--- config.mk ---
export PLATFORM = asap7
export DESIGN_NAME = uart_tx_fifo_flat
export DESIGN_NICKNAME = d
export VERILOG_FILES = /design/src/rtl/uart_pkg.sv /design/src/rtl/uart_tx_fifo_if.sv /design/src/rtl/uart_tx_fifo_fifo.sv /design/src/rtl/uart_tx_fifo.sv /design/src/flat_wrapper.sv
export SDC_FILE = /design/constraint.sdc
export NUM_CORES = 1
export LEC_CHECK = 0
export BUFFER_PORTS_ARGS = -buffer_cell BUFx2_ASAP7_75t_R
export CAP_MARGIN = 15
export CORE_ASPECT_RATIO = 1.4
export CORE_MARGIN = 1.2
export CORE_UTILIZATION = 40
export CORNER = BC
export CTS_CLUSTER_SIZE = 25
export DETAILED_ROUTE_END_ITERATION = 6
export GPL_TIMING_DRIVEN = 0
export PLACE_DENSITY = 0.54
export SLEW_MARGIN = 20
export SYNTH_ARGS = -nofsm -noshare
export SYNTH_HDL_FRONTEND = slang
export SYNTH_HIERARCHICAL = 1
export SYNTH_MINIMUM_KEEP_SIZE = 0
export SYNTH_SLANG_ARGS = --single-unit
--- constraint.sdc ---
# times in ps, capacitances in fF
create_clock -name sysclk -period 545 [get_ports sysclk]
set_input_delay 109 -clock sysclk [delete_from_list [all_inputs] [get_ports sysclk]]
set_output_delay 109 -clock sysclk [all_outputs]
set_load 0.5 [all_outputs]
--- src/rtl/uart_pkg.sv ---
// Shared types and helpers for the buffered UART transmitter.
package uart_pkg;

    typedef enum logic [1:0] {
        NONE = 2'd0,
        ODD  = 2'd1,
        EVEN = 2'd2
    } parity_e;

    typedef enum logic [2:0] {
        IDLE,
        START,
        DATA,
        PAR,
        STOP
    } tx_state_e;

    // Total sysclk cycles taken by one serial frame.
    function automatic int unsigned uart_frame_len(
        input int unsigned clks_per_bit,
        input int unsigned data_bits,
        input int unsigned parity,
        input int unsigned stop_bits
    );
        return clks_per_bit * (1 + data_bits + ((parity != 0) ? 1 : 0) + stop_bits);
    endfunction

endpackage

--- src/rtl/uart_tx_fifo_if.sv ---
// CPU-side bus of the buffered UART transmitter plus its serial line.
interface uart_tx_fifo_if #(
    parameter int FIFO_DEPTH = 16
);
    localparam int CNT_W = $clog2(FIFO_DEPTH + 1);

    logic             wr_en;
    logic [7:0]       wr_data;
    logic             ovf_clear;
    logic             full;
    logic             empty;
    logic [CNT_W-1:0] count;
    logic             busy;
    logic             overflow;
    logic             uart_tx;

    modport master (
        output wr_en, wr_data, ovf_clear,
        input  full, empty, count, busy, overflow, uart_tx
    );

    modport slave (
        input  wr_en, wr_data, ovf_clear,
        output full, empty, count, busy, overflow, uart_tx
    );

endinterface

--- src/rtl/uart_tx_fifo_fifo.sv ---
// Synchronous FIFO with show-ahead read port and same-cycle push+pop.
module sync_fifo #(
    parameter int WIDTH = 8,
    parameter int DEPTH = 16
) (
    input  logic                           clk_i,
    input  logic                           rst_i,
    input  logic                           push_i,
    input  logic [WIDTH-1:0]               din_i,
    input  logic                           pop_i,
    output logic [WIDTH-1:0]               dout_o,
    output logic                           full_o,
    output logic                           empty_o,
    output logic [$clog2(DEPTH+1)-1:0]     count_o
);
    localparam int PTR_W = $clog2(DEPTH);
    localparam int CNT_W = $clog2(DEPTH + 1);

    logic [WIDTH-1:0] mem_q [DEPTH];
    logic [PTR_W-1:0] wr_ptr_q, wr_ptr_d;
    logic [PTR_W-1:0] rd_ptr_q, rd_ptr_d;
    logic [CNT_W-1:0] count_q, count_d;
    logic             do_push, do_pop;

    // Qualify requests against occupancy and compute next pointers/count.
    always_comb begin
        do_push  = push_i && (count_q != CNT_W'(DEPTH));
        do_pop   = pop_i && (count_q != '0);
        wr_ptr_d = do_push ? wr_ptr_q + 1'b1 : wr_ptr_q;
        rd_ptr_d = do_pop ? rd_ptr_q + 1'b1 : rd_ptr_q;
        count_d  = count_q;
        if (do_push && !do_pop) begin
            count_d = count_q + 1'b1;
        end else if (do_pop && !do_push) begin
            count_d = count_q - 1'b1;
        end
    end

    // Pointer and occupancy registers.
    always_ff @(posedge clk_i) begin
        if (rst_i) begin
            wr_ptr_q <= '0;
            rd_ptr_q <= '0;
            count_q  <= '0;
        end else begin
            wr_ptr_q <= wr_ptr_d;
            rd_ptr_q <= rd_ptr_d;
            count_q  <= count_d;
        end
    end

    // Storage array; contents are don't-care until written.
    always_ff @(posedge clk_i) begin
        if (do_push) begin
            mem_q[wr_ptr_q] <= din_i;
        end
    end

    assign dout_o  = mem_q[rd_ptr_q];
    assign full_o  = (count_q == CNT_W'(DEPTH));
    assign empty_o = (count_q == '0);
    assign count_o = count_q;

endmodule

--- src/rtl/uart_tx_fifo.sv ---
// Buffered UART transmitter: byte FIFO drained by a frame serialiser.
module uart_tx_fifo
    import uart_pkg::*;
#(
    parameter int CLKS_PER_BIT = 434,
    parameter int DATA_BITS    = 8,
    parameter int PARITY       = 0,
    parameter int STOP_BITS    = 1,
    parameter int FIFO_DEPTH   = 16
) (
    input  logic           sysclk,
    input  logic           cpu_reset,
    uart_tx_fifo_if.slave  bus
);
    localparam int            CNT_W     = $clog2(FIFO_DEPTH + 1);
    localparam int            BAUD_W    = $clog2(CLKS_PER_BIT);
    localparam logic [BAUD_W-1:0] BAUD_LOAD = BAUD_W'(CLKS_PER_BIT - 1);
    localparam logic [7:0]    DATA_MASK = 8'((9'd1 << DATA_BITS) - 9'd1);
    localparam parity_e       PAR_MODE  = parity_e'(PARITY[1:0]);
    localparam logic [2:0]    LAST_DATA = 3'(DATA_BITS - 1);
    localparam logic [2:0]    LAST_STOP = 3'(STOP_BITS - 1);

    logic             fifo_pop;
    logic [7:0]       fifo_dout;
    logic             fifo_full;
    logic             fifo_empty;
    logic [CNT_W-1:0] fifo_count;

    tx_state_e        state_q;
    logic [BAUD_W-1:0] baud_q;
    logic [2:0]       bit_q;
    logic [7:0]       shift_q;
    logic             par_q;
    logic             tx_q;
    logic             busy_q;
    logic             overflow_q;
    logic             load_par;

    sync_fifo #(
        .WIDTH (8),
        .DEPTH (FIFO_DEPTH)
    ) u_fifo (
        .clk_i   (sysclk),
        .rst_i   (cpu_reset),
        .push_i  (bus.wr_en),
        .din_i   (bus.wr_data),
        .pop_i   (fifo_pop),
        .dout_o  (fifo_dout),
        .full_o  (fifo_full),
        .empty_o (fifo_empty),
        .count_o (fifo_count)
    );

    // Pop when idle, or on the last cycle of the final stop bit so frames chain without a gap.
    always_comb begin
        fifo_pop = 1'b0;
        if (!fifo_empty) begin
            if (state_q == IDLE) begin
                fifo_pop = 1'b1;
            end else if (state_q == STOP && baud_q == '0 && bit_q == LAST_STOP) begin
                fifo_pop = 1'b1;
            end
        end
    end

    // Parity of the head byte, restricted to the configured data width.
    always_comb begin
        load_par = ^(fifo_dout & DATA_MASK);
        if (PAR_MODE == ODD) begin
            load_par = ~load_par;
        end
    end

    // Serialiser FSM: baud down-counter, bit index, shift register and registered line.
    always_ff @(posedge sysclk) begin
        if (cpu_reset) begin
            state_q <= IDLE;
            baud_q  <= '0;
            bit_q   <= '0;
            shift_q <= '0;
            par_q   <= 1'b0;
            tx_q    <= 1'b1;
            busy_q  <= 1'b0;
        end else if (state_q == IDLE) begin
            if (!fifo_empty) begin
                state_q <= START;
                shift_q <= fifo_dout;
                par_q   <= load_par;
                baud_q  <= BAUD_LOAD;
                tx_q    <= 1'b0;
                busy_q  <= 1'b1;
            end
        end else if (baud_q != '0) begin
            baud_q <= baud_q - 1'b1;
        end else begin
            baud_q <= BAUD_LOAD;
            case (state_q)
                START: begin
                    state_q <= DATA;
                    tx_q    <= shift_q[0];
                    shift_q <= {1'b0, shift_q[7:1]};
                    bit_q   <= '0;
                end
                DATA: begin
                    if (bit_q == LAST_DATA) begin
                        bit_q <= '0;
                        if (PAR_MODE != NONE) begin
                            state_q <= PAR;
                            tx_q    <= par_q;
                        end else begin
                            state_q <= STOP;
                            tx_q    <= 1'b1;
                        end
                    end else begin
                        bit_q   <= bit_q + 1'b1;
                        tx_q    <= shift_q[0];
                        shift_q <= {1'b0, shift_q[7:1]};
                    end
                end
                PAR: begin
                    state_q <= STOP;
                    tx_q    <= 1'b1;
                    bit_q   <= '0;
                end
                STOP: begin
                    if (bit_q != LAST_STOP) begin
                        bit_q <= bit_q + 1'b1;
                    end else if (!fifo_empty) begin
                        state_q <= START;
                        shift_q <= fifo_dout;
                        par_q   <= load_par;
                        tx_q    <= 1'b0;
                    end else begin
                        state_q <= IDLE;
                        tx_q    <= 1'b1;
                        busy_q  <= 1'b0;
                    end
                end
                default: begin
                    state_q <= IDLE;
                    tx_q    <= 1'b1;
                    busy_q  <= 1'b0;
                end
            endcase
        end
    end

    // Sticky overflow: a dropped write wins over a same-cycle clear.
    always_ff @(posedge sysclk) begin
        if (cpu_reset) begin
            overflow_q <= 1'b0;
        end else if (bus.wr_en && fifo_full) begin
            overflow_q <= 1'b1;
        end else if (bus.ovf_clear) begin
            overflow_q <= 1'b0;
        end
    end

    assign bus.full     = fifo_full;
    assign bus.empty    = fifo_empty;
    assign bus.count    = fifo_count;
    assign bus.busy     = busy_q;
    assign bus.overflow = overflow_q;
    assign bus.uart_tx  = tx_q;

endmodule

--- src/flat_wrapper.sv ---
// flat-port wrapper written by rule: the top's interface ports become plain ports
module uart_tx_fifo_flat import uart_pkg::*;
#(
    parameter int CLKS_PER_BIT = 434,
    parameter int DATA_BITS    = 8,
    parameter int PARITY       = 0,
    parameter int STOP_BITS    = 1,
    parameter int FIFO_DEPTH   = 16
)
  (sysclk, cpu_reset, bus_wr_en, bus_wr_data, bus_ovf_clear, bus_full, bus_empty, bus_count, bus_busy, bus_overflow, bus_uart_tx);
  uart_tx_fifo_if #(.FIFO_DEPTH(FIFO_DEPTH)) bus_i ();
  input  logic sysclk;
  input  logic cpu_reset;
  input wire logic [$bits(bus_i.wr_en)-1:0] bus_wr_en;
  input wire logic [$bits(bus_i.wr_data)-1:0] bus_wr_data;
  input wire logic [$bits(bus_i.ovf_clear)-1:0] bus_ovf_clear;
  output wire logic [$bits(bus_i.full)-1:0] bus_full;
  output wire logic [$bits(bus_i.empty)-1:0] bus_empty;
  output wire logic [$bits(bus_i.count)-1:0] bus_count;
  output wire logic [$bits(bus_i.busy)-1:0] bus_busy;
  output wire logic [$bits(bus_i.overflow)-1:0] bus_overflow;
  output wire logic [$bits(bus_i.uart_tx)-1:0] bus_uart_tx;
  assign bus_i.wr_en = bus_wr_en;
  assign bus_i.wr_data = bus_wr_data;
  assign bus_i.ovf_clear = bus_ovf_clear;
  assign bus_full = bus_i.full;
  assign bus_empty = bus_i.empty;
  assign bus_count = bus_i.count;
  assign bus_busy = bus_i.busy;
  assign bus_overflow = bus_i.overflow;
  assign bus_uart_tx = bus_i.uart_tx;
  uart_tx_fifo #(.CLKS_PER_BIT(CLKS_PER_BIT), .DATA_BITS(DATA_BITS), .PARITY(PARITY), .STOP_BITS(STOP_BITS), .FIFO_DEPTH(FIFO_DEPTH)) u_core (.sysclk(sysclk), .cpu_reset(cpu_reset), .bus(bus_i));
endmodule
# After elaboration in Yosys (flattened, before gate mapping)
# Memories as Yosys holds them, arrays and structs flattened. A register that Yosys moved wholly into a read port is not among the register bits.
# Cells that the tools add are included.
[word_totals]
register_bits = 39
ram_bits = 128
in_bits = 12
out_inout_bits = 10
elab_cells = 104
n_memories = 1
[mem_list]
columns = ["memory", "depth", "word_bits", "read_ports", "rd_ports_with_merged_regs", "write_ports", "line_no", "source"]
rows = [
  ["u_core.u_fifo.mem_q", 16, 8, 1, 1, 1, "uart_tx_fifo_fifo.sv:19", "logic [WIDTH-1:0] mem_q [DEPTH];"],
]
[op_classes]
n_addsub = 6
n_eq_ne = 15
muxes = 43
bitwise = 2
reduce_logical = 27
[op_table]
columns = ["operator", "n"]
rows = [
  ["8-bit two-way mux", 5],
  ["9-bit two-way mux", 3],
  ["8-bit one-hot mux with 3 select lines", 1],
  ["3-bit two-way mux", 7],
  ["1-bit two-way mux", 19],
  ["3-bit one-hot mux with 4 select lines", 1],
  ["4-bit AND reduction", 3],
  ["5-bit two-way mux", 2],
  ["9-bit zero test", 1],
  ["3-bit one-hot mux with 3 select lines", 1],
  ["9-bit nonzero test", 1],
  ["9-bit by 1-bit subtractor with 9-bit output (second input constant)", 1],
  ["4-bit by 1-bit adder with 4-bit output (second input constant)", 2],
  ["4-bit two-way mux", 2],
  ["1-bit logical AND", 7],
  ["3-bit by 2-bit == test with 1-bit output (second input constant)", 2],
  ["3-bit == test (second input constant)", 2],
  ["3-bit zero test", 2],
  ["3-bit by 2-bit != test with 1-bit output (second input constant)", 2],
  ["3-bit nonzero test", 2],
  ["5-bit by 1-bit adder with 5-bit output (second input constant)", 1],
  ["5-bit == test (second input constant)", 1],
  ["5-bit zero test", 1],
  ["5-bit != test (second input constant)", 1],
  ["other kinds (18)", 23],
]

# Logic depth before layout (Yosys ltp)
# Gate-level depths: netlist of the first run.
[depth]
depth_word = 10
depth_mapped = 15
mapped_depth_nobuf = 12

# Cells and area by module
# The synthesis of the first run kept the hierarchy.
[by_module_without_submodules]
columns = ["mod", "n_inst", "cells_per_inst", "area_each_um2", "seq_area_each_um2"]
rows = [
  ["sync_fifo", 1, 785, 100.092, 42.282],
  ["uart_tx_fifo", 1, 175, 22.424, 7.582],
]

# Least setup slack after synthesis of the first run
# OpenSTA, ideal clock, no wires.
[synth_timing]
kind = "reg-to-reg"
start = "register u_core.u_fifo.count_q[2] (netlist: u_core/u_fifo/count_o[2])"
end = "register u_core.u_fifo.count_q[3] (netlist: u_core/u_fifo/count_o[3])"
setup_time_ps = 15.0
arrival_ps = 352.9
required_ps = 530.0
path_slack_ps = 177.1
path_stages_with_launch = 15
n_path_buf = 2
synth_period_minus_slack_ps = 367.9
path_cell_list = "DFFHQNx1 -> AND5x1 -> INVx1 -> AND2x2 -> OA211x2 -> BUFx3 -> BUFx2 -> AOI211x1 -> MAJx2 -> FAx1 -> NAND3x1 -> OA31x2 -> OA211x2 -> XNOR2x2 -> AND2x2"
[synth_via]
elab_chain_len = 6
word_cells_on_any_way = 15
classes_between = "add/sub (2); eq/ne (1); mux (3); reduce/logical (9)"
[synth_lines]
columns = ["element", "line_no", "source"]
rows = [
  ["start: declaration", "uart_tx_fifo_fifo.sv:22", "logic [CNT_W-1:0] count_q, count_d;"],
  ["start signal: assignment", "uart_tx_fifo_fifo.sv:48", "count_q <= count_d;"],
  ["5-bit zero test (*)", "uart_tx_fifo_fifo.sv:61", "assign empty_o = (count_q == '0);"],
  ["via bus_empty", "flat_wrapper.sv:18", "output wire logic [$bits(bus_i.empty)-1:0] bus_empty;"],
  ["1-bit two-way mux (*)", "uart_tx_fifo.sv:57", "if (!fifo_empty) begin"],
  ["via u_core.fifo_pop", "uart_tx_fifo.sv:23", "logic fifo_pop;"],
  ["1-bit logical AND (*)", "uart_tx_fifo_fifo.sv:28", "do_pop = pop_i && (count_q != '0);"],
  ["1-bit zero test", "uart_tx_fifo_fifo.sv:32", "if (do_push && !do_pop) begin"],
  ["1-bit logical AND", "uart_tx_fifo_fifo.sv:32", ""],
  ["5-bit two-way mux or 2-bit nonzero test (tied branches)", "--", ""],
]
# The timed path passes the listed nets; every way through them passes the cells marked *. The select of a mux whose other input is x is not followed.
# A chain may end at the register's enable or synchronous reset.

# Final worst setup path of the first run
[layout_timing]
start = "register u_core.u_fifo.count_q[2] (netlist: u_core/u_fifo/count_o[2])"
end = "register u_core.u_fifo.count_q[3] (netlist: u_core/u_fifo/count_o[3])"
[layout_via]
elab_chain_len = 6
word_cells_on_any_way = 15
classes_between = "add/sub (2); eq/ne (1); mux (3); reduce/logical (9)"
[layout_lines]
columns = ["element", "line_no"]
rows = [
  ["5-bit zero test (*)", "uart_tx_fifo_fifo.sv:61"],
  ["1-bit two-way mux (*)", "uart_tx_fifo.sv:57"],
  ["via u_core.fifo_pop", "uart_tx_fifo.sv:23"],
  ["1-bit logical AND (*)", "uart_tx_fifo_fifo.sv:28"],
  ["1-bit zero test", "uart_tx_fifo_fifo.sv:32"],
  ["1-bit logical AND", "uart_tx_fifo_fifo.sv:32"],
  ["5-bit two-way mux or 2-bit nonzero test (tied branches)", "--"],
]
# Marks and branches as above.

==> results.py, run 1 <==
metrics = {
    "synthesis": {
        "ys.flop_type": "DFFHQNx1",
        "netlist_instances": 960,
        "yosys_register_bits": 171,
        "synth_cell_types": 39,
        "syn_area_per_cell_um2": 0.128,
        "synth_top_area_cell": "DFFHQNx1",
        "yosysTopAreaCellShare_pct": 40.7,
        "async_flop_share_pct": 0,
        "ys_top_cells_by_area": "DFFHQNx1 (41%), NOR2x1 (8.6%), AO21x1 (8.3%)",
        "syn-num-nets": 973,
        "ys_seq_area_share_pct": 40.7,
        "netlist_area_um2": 123,
        "yosysWarningCount": 34,
    },
    "cells_and_area": {
        "final_cell_mix": "DFFHQNx1 (171), NOR2x1 (121), AO21x1 (116)",
        "layout_commonest_cell": "DFFHQNx1",
        "finalNonFillerCells": 1165,
        "final_nets": 1013,
        "drive_gt1_share_pct": 29.0,
        "diodes": 0,
        "fillers": 1590,
        "finalInstanceArea_um2": 135,
        "areaGrowthSynthToFinish_pct": 9.78,
    },
    "route": {
        "vias": 8304,
        "dr.pass1.iters": 4,
        "vias_per_cell": 7.13,
        "wl_per_cell_um": 2.41,
        "wl_m3_um": 1520,
        "m2Wirelength_um": 1130,
        "drt-total-wl_um": 2810,
        "first_iter_violations": 172,
        "drcViolationCount": 0,
        "m4_length_um": 98,
        "antenna_left": 0,
    },
    "timing": {
        "relSlewSlack_pct": 79.9,
        "hold_violations": 0,
        "fin_skew_ps": 3.64,
        "grt_setup_unrepaired": "no",
        "slew_violations": 0,
        "finalCriticalPeriod_ps": 390,
        "worstMarginPinSlew_ps": 64.3,
        "setup_viol": 0,
        "fmax_mhz": 2570,
        "timing.final.crit_share_pct": 71.5,
        "tns_ps": 0,
    },
    "cts": {
        "cts_setup_buffers": 0,
        "path_clk_slew_ps": 13,
        "holdBufCountCts": 0,
        "post_cts_resized": 0,
        "cts_root_buf": "BUFx4",
        "cts_tree": "built",
        "cts_num_sinks": 171,
        "cts_buffer_depth": 2,
        "clk-insertion-delay-late_ps": 64,
        "numCtsBuffers": 17,
        "h-tree-depth": 4,
    },
    "placed_design": {
        "hpwl_um": 2040,
        "port_buffers": 21,
        "placed_area_um2": 128,
        "dp_cells": 1133,
        "place.gp.congestion": 0.566,
    },
    "worst_setup_path": {
        "worst-path-max-fanout": 8,
        "cp-end-kind": "flop",
        "required_ps": 603,
        "crit_path_start_kind": "flop",
        "crit_type": "reg2reg",
        "cp.arrival_ps": 447,
        "r2r_cells": 14,
    },
    "die": {
        "ioPinCount": 22,
        "dieArea_um2": 397,
        "start_util_pct": 40.5,
        "die_y_um": 23.1,
        "core-area_um2": 303,
        "die_w_um": 17.2,
        "rows": 76,
    },
    "global_route": {
        "grt-ovfl-total": 0,
        "grtUsageTotal_pct": 8.60,
        "grt_max_degree": 17,
        "grt_pass1_wl_um": 4210,
        "grt_pass1_vias": 7494,
    },
    "outcome": {
        "status": "complete, no violations",
    },
    "pwr": {
        "switchingPower_mw": 0.655,
        "p_leak_nw": 85.4,
        "p_comb_share_pct": 40.7,
        "seq_power_share_pct": 35.0,
        "power_density_nw_per_um2": 14700,
        "total_power_mw": 1.98,
        "peakVddDrop_v": 0.00417,
        "intPower_mw": 1.33,
        "swShare_pct": 33.0,
        "pwr-share-clk_pct": 24.3,
    },
    "worst_hold_path": {
        "holdPathStages": 1,
        "worstHoldPathType": "reg2reg",
    },
    "flow_run": {
        "drv_cap": 0,
    },
}
## power groups by stage
stage          clock network, mW  logic (mW)  registers [mW]
6_report                   0.482       0.806           0.694
5_1_grt                    0.504       0.839           0.698
4_1_cts                    0.489       0.808           0.694
3_5_place_dp                   0       0.806           0.709
3_3_place_gp                   0       0.806           0.709
2_1_floorplan                  0       0.704           0.702
## cells in the mapped netlist, types with 3 or more instances
cell / instances
OR4x1: 13
NOR3x1: 3
AND4x1: 15
XNOR2x2: 7
AND2x2: 14
AO21x1: 116
AO21x2: 12
OA21x2: 23
NAND2x1: 98
INVx1: 100
BUFx6f: 12
AND5x2: 6
AO221x1: 3
DFFHQNx1: 171
OA211x2: 79
BUFx2: 63
OR2x2: 3
OR3x1: 22
AO32x1: 4
OAI21x1: 4
XOR2x2: 3
AOI21x1: 6
AND3x1: 22
AOI211x1: 9
NAND3x1: 4
OA33x2: 8
NOR2x1: 121
BUFx3: 4
## final timing paths
path | from | slack [ps] | to
setup / recovery | u_core/u_fifo/count_o[2] | 155 | u_core/u_fifo/count_o[3]
hold / removal | u_core/shift_q[1] | 40 | u_core/shift_q[1]
setup reg to reg | u_core/u_fifo/count_o[2] | 155 | u_core/u_fifo/count_o[3]
hold reg to reg | u_core/shift_q[1] | 40 | u_core/shift_q[1]
## per-stage QoR
step	util, %	worst slack [ps]	hold slack [ps]
floorplan	-	177	38.2
global placement	42.5	150	39.5
detailed placement	42.5	148	39.5
CTS	44.5	153	40.2
global route	44.5	139	41.4
finish	44.5	155	39.8
## metal layers
| metal | global-route usage, % | part of all wire [%] | vias to the layer above |
|---|---|---|---|
| M4 | 1.36 | 3.5 | 41 |
| M2 | 18.4 | 40 | 4650 |
| M6 | 0 | 0 | 0 |
| M5 | 2.43 | 2.0 | 0 |
| M3 | 19.2 | 54 | 281 |
| M1 | - | - | 3332 |
| M7 | 0 | 0 | - |
## layout make-up
| class | count | area (um^2) | share of cell area (%) |
|---|---|---|---|
| buffer | 80 | 6.81 | 5.06 |
| clock buffer | 26 | 5.55 | 4.13 |
| sequential | 171 | 49.9 | 37.1 |
| inverter | 101 | 4.45 | 3.31 |
| timing repair buffer | 21 | 1.53 | 1.14 |
| tap | 152 | 4.43 | 3.30 |
| multi-input combinational | 608 | 61.4 | 45.6 |
| clock inverter | 6 | 0.467 | 0.347 |
## cells by family (layout without fill, tap and decap cells)
group                    count (synthesis)  in the layout  synth area share, %
AO/OA/AOI/OAI                          269            269                 23.3
XOR/XNOR                                10             10                 1.31
adder cells (fa/ha/maj)                  2              2                0.274
buffers and inverters                  181            234                 9.19
flip-flops                             171            171                 40.7
AND/OR/NAND/NOR                        327            327                 25.2
## critical path, stage by stage (launching register included)
cell	delay [ps]
DFFHQNx1	56
AND5x1	55
INVx1	17
AND2x2	20
OA211x2	25
BUFx3	15
BUFx2	20
AOI211x1	23
MAJx2	24
FAx1	26
NAND3x1	23
OA31x2	23
OA211x2	19
XNOR2x2	21
AND2x2	14
## registers in the layout, summed over array words and instances (netlist names), named ones only
register and flops:
u_core/bus.busy 1, u_core/u_fifo/mem_q 128, u_core/bus.overflow 1, u_core/baud_q 9, u_core/u_fifo/count_o 5, u_core/u_fifo/wr_ptr_q 4
u_core/state_q 3, u_core/shift_q 8, u_core/u_fifo/rd_ptr_q 4, u_core/bit_q 3, u_core/bus.uart_tx 1
Power figures use the tool's default switching activity.
==> inputs of run 2 (changes only) <==
==> constraint.sdc (replaced) <==
# times in ps, capacitances in fF
create_clock -name sysclk -period 380 [get_ports sysclk]
set_input_delay 76 -clock sysclk [delete_from_list [all_inputs] [get_ports sysclk]]
set_output_delay 76 -clock sysclk [all_outputs]
set_load 0.5 [all_outputs]
==> run 2 against run 1 <==
  * Global-route usage about the same
  * Final cell count increased by 0.86%
  * Clock power increased by 44%
  * Critical endpoint unchanged
  * Worst setup slack got worse by 140 ps
  * First-iteration DRC count decreased by 2.3%
  * Clock skew increased by 0.11 ps
  * Power increased by 45%
  * Largest power group unchanged
  * Highest routed layer unchanged
==> results.py, run 2 (same netlist as run 1, synthesis figures left out) <==
metrics = {
    "die": {
        "dieArea_um2": 397,
        "ioPinCount": 22,
        "core-area_um2": 303,
        "rows": 76,
        "die_y_um": 23.1,
        "start_util_pct": 40.5,
        "die_w_um": 17.2,
    },
    "outcome": {
        "status": "complete, no violations",
    },
    "placed_design": {
        "place.gp.congestion": 0.566,
        "dp_cells": 1133,
        "port_buffers": 21,
        "hpwl_um": 2040,
    },
    "worst_hold_path": {
        "worstHoldPathType": "in2reg",
    },
    "global_route": {
        "grtUsageTotal_pct": 8.62,
        "grt_pass1_wl_um": 4220,
        "grt_pass1_vias": 7503,
        "grt-ovfl-total": 0,
        "grt_max_degree": 17,
    },
    "cells_and_area": {
        "largest_reg_flops": 128,
        "final_nets": 1023,
        "regMostFlops": "u_core/u_fifo/mem_q",
        "layout_commonest_cell": "DFFHQNx1",
        "finalNonFillerCells": 1175,
        "diodes": 0,
        "areaGrowthSynthToFinish_pct": 10.7,
        "reg_top3": "u_core/u_fifo/mem_q: 128 flops, u_core/baud_q: 9 flops, u_core/shift_q: 8 flops",
        "drive_gt1_share_pct": 30.3,
        "final_cell_mix": "DFFHQNx1 (168), NOR2x1 (121), AO21x1 (116)",
    },
    "cts": {
        "cts_tree": "built",
        "cts_buffer_depth": 2,
        "cts_root_buf": "BUFx4",
        "holdBufCountCts": 0,
        "numCtsBuffers": 17,
        "h-tree-depth": 4,
        "cts_num_sinks": 171,
        "clk-insertion-delay-late_ps": 64,
        "path_clk_slew_ps": 13,
    },
    "timing": {
        "worstMarginPinSlew_ps": 56.4,
        "setup_viol": 0,
        "relSlewSlack_pct": 82.4,
        "hold_slack_ps": 32.4,
        "slew_violations": 0,
        "fin_skew_ps": 3.75,
        "timing.final.crit_share_pct": 96.2,
        "grt_setup_unrepaired": "no",
        "fmax_mhz": 2740,
        "finalCriticalPeriod_ps": 365,
        "hold_violations": 0,
    },
    "pwr": {
        "peakVddDrop_v": 0.00553,
        "power_density_nw_per_um2": 21200,
        "p_leak_nw": 86.7,
    },
    "route": {
        "antenna_left": 0,
        "wl_per_cell_um": 2.41,
        "m4_length_um": 110,
        "drt-total-wl_um": 2830,
        "wl_m3_um": 1540,
        "first_iter_violations": 168,
        "top_layer_used": "M5",
        "m2Wirelength_um": 1130,
        "drcViolationCount": 0,
        "vias_per_cell": 7.14,
        "vias": 8391,
        "dr.pass1.iters": 4,
    },
    "flow_run": {
        "drv_cap": 0,
    },
    "worst_setup_path": {
        "cp.arrival_ps": 421,
        "crit_path_start_kind": "flop",
        "crit_type": "reg2reg",
        "worst-path-max-fanout": 9,
        "required_ps": 435,
        "cp-end-kind": "flop",
    },
}
## run 2: worst paths after layout
path | end | startpoint | slack [ps] | cells past startpoint
setup reg to reg | u_core/u_fifo/count_o[3] | u_core/baud_q[1] | 15 | 14
hold / removal | u_core/u_fifo/count_o[4] | cpu_reset | 32 | 3
hold reg to reg | u_core/shift_q[1] | u_core/shift_q[1] | 40 | 1
setup / recovery | u_core/u_fifo/count_o[3] | u_core/baud_q[1] | 15 | 14
## run 2: per-layer routing
layer	track usage [%]	vias to the layer above
M1	-	3352
M2	18.4	4725
M3	19.2	277
M4	1.36	37
M5	2.43	0
M6	0	0
M7	0	-
## run 2: final cells by class
cell class,instances,area [um^2]
inverters,101,4.45
plain buffers,80,6.81
fillers,1595,167
multi-input cells,608,61.6
flip-flops and latches,171,49.9
clock inverters,6,0.467
repair buffers,31,2.41
clock buffers,26,5.55
well taps,152,4.43
## run 2: power by group
| group | switching (mW) | total, mW | internal (mW) |
|---|---|---|---|
| clock network | 0.272 | 0.693 | 0.421 |
| registers | 0.100 | 0.993 | 0.893 |
| logic | 0.577 | 1.19 | 0.615 |
## run 2: repair_timing
item / in CTS / in global routing
endpoints found under the hold margin: 0 / 0
pin swaps: 0 / 2
setup buffers: 1 / 9
resized for setup: 1 / 5
setup endpoints to repair: 1 / 1
## run 2: stage by stage
stage / power [mW] / setup TNS, ps / worst slack (ps) / cell area (um^2) / util [%]
floorplan: 2.02 / 0 / 12.1 / 123 / -
global placement: 2.17 / -15.3 / -15.3 / 128 / 42.5
detailed placement: 2.17 / -17.4 / -17.4 / 128 / 42.5
CTS: 2.86 / 0 / 0.0817 / 135 / 44.5
global route: 2.96 / 0 / 5.77 / 136 / 44.8
finish: 2.88 / 0 / 14.6 / 136 / 44.8
## run 2: worst max-delay path, stage by stage, from the launching register on
cell,delay [ps]
DFFHQNx1,46
AND4x1,27
BUFx6f,16
AO32x2,30
OA211x2,22
BUFx3,14
BUFx2,20
AOI211x1,21
MAJx2,26
FAx1,31
INVx1,10
OR4x1,26
OA211x2,28
XNOR2x2,21
AND2x2,14
==> inputs of run 3 (changes only) <==
--- a/config.mk
+++ b/config.mk
@@ -11,6 +11,7 @@
 export CORE_MARGIN = 1.2
 export CORE_UTILIZATION = 40
 export CORNER = BC
+export CTS_BUF_LIST = BUFx2_ASAP7_75t_R BUFx4_ASAP7_75t_R BUFx8_ASAP7_75t_R
 export CTS_CLUSTER_SIZE = 25
 export DETAILED_ROUTE_END_ITERATION = 6
 export GPL_TIMING_DRIVEN = 0
==> run 3 against run 2 <==
  * Global-route usage about the same
  * Combinational power about the same
  * Worst setup slack better by 1.2 ps
  * Clock skew grew 0.31 ps
  * Utilization fell by 0.70 points
  * Worst hold slack gained 2.6 ps
  * Largest cell class unchanged
==> results.py, run 3 (same netlist as run 1, synthesis figures left out) <==
metrics = {
    "cells_and_area": {
        "reg_top3": "u_core/u_fifo/mem_q: 128 flops, u_core/baud_q: 9 flops, u_core/shift_q: 8 flops",
        "seq_area_um2": 49.9,
        "drive_gt1_share_pct": 30.2,
        "final_nets": 1022,
        "multi_input_area_um2": 61.6,
        "layout_commonest_cell": "DFFHQNx1",
        "regMostFlops": "u_core/u_fifo/mem_q",
        "diodes": 0,
        "final_cell_mix": "DFFHQNx1 (168), NOR2x1 (121), AO21x1 (116)",
        "fillers": 1606,
        "fin_util_pct": 44.1,
        "largest_reg_flops": 128,
        "areaGrowthSynthToFinish_pct": 8.96,
        "finalNonFillerCells": 1174,
    },
    "pwr": {
        "power_density_nw_per_um2": 19900,
        "p_leak_nw": 84.1,
        "swShare_pct": 35.2,
        "switchingPower_mw": 0.936,
        "pwr-share-clk_pct": 18.0,
        "seq_power_share_pct": 37.3,
        "peakVddDrop_v": 0.00535,
        "intPower_mw": 1.72,
        "p_comb_share_pct": 44.7,
    },
    "global_route": {
        "grt_pass1_wl_um": 4210,
        "grt_pass1_vias": 7483,
        "grt-ovfl-total": 0,
        "grt_max_degree": 17,
        "grtUsageTotal_pct": 8.59,
    },
    "route": {
        "antenna_left": 0,
        "drt-total-wl_um": 2830,
        "vias": 8429,
        "wl_per_cell_um": 2.41,
        "vias_per_cell": 7.18,
        "first_iter_violations": 161,
        "drcViolationCount": 0,
        "dr.pass1.iters": 4,
    },
    "timing": {
        "hold_violations": 0,
        "tns_ps": 0,
        "fin_skew_ps": 4.06,
        "final.setup.worst_slack_ps": 15.8,
        "finalCriticalPeriod_ps": 364,
        "slew_violations": 0,
        "worstMarginPinSlew_ps": 56.0,
        "setup_viol": 0,
        "grt_setup_unrepaired": "no",
        "fmax_mhz": 2750,
        "relSlewSlack_pct": 82.5,
        "timing.final.crit_share_pct": 95.8,
    },
    "placed_design": {
        "place.gp.congestion": 0.566,
        "port_buffers": 21,
        "hpwl_um": 2040,
        "dp_cells": 1133,
        "place_ws_ps": -17.4,
    },
    "worst_setup_path": {
        "cp_common_cell": "OA211x2",
        "crit_buf_inv": 4,
        "cp.arrival_ps": 417,
        "slowest_delay_ps": 46,
        "critPathTopFamily": "compound AO/OA/AOI/OAI gates",
        "path_cells": "AND4x1, BUFx6f, AO32x2, OA211x2, BUFx3, BUFx2, AOI211x1, MAJx2, FAx1, INVx1, OR4x1, OA211x2, XNOR2x2, AND2x2",
        "required_ps": 433,
        "cpMaxStageDelayCell": "DFFHQNx1",
        "worst-path-max-fanout": 9,
        "crit_path_start_kind": "flop",
        "cp-end-kind": "flop",
        "crit_type": "reg2reg",
    },
    "die": {
        "start_util_pct": 40.5,
        "dieArea_um2": 397,
        "core-area_um2": 303,
        "die_y_um": 23.1,
        "rows": 76,
        "ioPinCount": 22,
        "die_w_um": 17.2,
    },
    "cts": {
        "cts_buffer_depth": 2,
        "h-tree-depth": 4,
        "cts_num_sinks": 171,
        "clk-insertion-delay-late_ps": 61,
        "cts_root_buf": "BUFx4",
        "path_clk_slew_ps": 15,
        "numCtsBuffers": 17,
        "holdBufCountCts": 0,
        "cts_tree": "built",
    },
    "worst_hold_path": {
        "worstHoldPathType": "in2reg",
    },
    "outcome": {
        "status": "complete, no violations",
    },
    "flow_run": {
        "drv_cap": 0,
    },
}
## run 3: changes by cell type in the layout (fill, tap and decap cells not counted)
cell	change
BUFx10	-16
INVx2	+5
BUFx12	-5
INVx4	+2
BUFx24	-2
BUFx3	-1
BUFx8	+16
## run 3: final cells by class
cell class | instances | share of cell area, %
buffer | 80 | 5.10
timing repair buffer | 30 | 1.74
multi-input combinational | 608 | 46.1
sequential | 171 | 37.4
tap | 152 | 3.32
clock buffer | 19 | 2.28
inverter | 101 | 3.33
clock inverter | 13 | 0.699
## run 3: through the flow
stage	power (mW)	hold WS, ps	area, um^2
final	2.66	35.0	133
after global routing	2.74	30.8	133
after CTS	2.65	31.8	133
after detailed placement	2.17	39.5	128
after global placement	2.17	39.5	128
after floorplan	2.02	38.2	123
## run 3: power groups by stage
stage,sequential [mW],clock [mW],combinational [mW]
2_1_floorplan,1.01,0,1.01
3_5_place_dp,1.02,0,1.16
5_1_grt,0.999,0.509,1.24
3_3_place_gp,1.02,0,1.16
4_1_cts,0.993,0.487,1.17
6_report,0.992,0.480,1.19
## run 3: path summary, 6_finish.rpt
check,from,end,slack [ps],cells after the start
setup / recovery,u_core/baud_q[1],u_core/u_fifo/count_o[3],16,14
hold / removal,cpu_reset,u_core/u_fifo/count_o[4],35,3
setup reg to reg,u_core/baud_q[1],u_core/u_fifo/count_o[3],16,14
hold reg to reg,u_core/shift_q[1],u_core/shift_q[1],40,1
## run 3: metal layers
metal | routed length, um | vias to the layer above | GRT usage, %
M1 | - | 3350 | -
M2 | 1120 | 4735 | 18.4
M3 | 1540 | 304 | 19.2
M4 | 114 | 40 | 1.33
M5 | 55 | 0 | 2.37
M6 | 0 | 0 | 0
M7 | 0 | - | 0
## run 3: worst min-delay path: cells and delay by family
kind                   cells  cell delay [ps]
AO/OA/AOI/OAI              1                5
buffers and inverters      1               13
AND/OR/NAND/NOR            1               13
## run 3: what timing repair did
item	CTS	global route
pin swaps	0	2
resized for setup	2	4
setup buffers	1	8
setup endpoints to repair	1	1
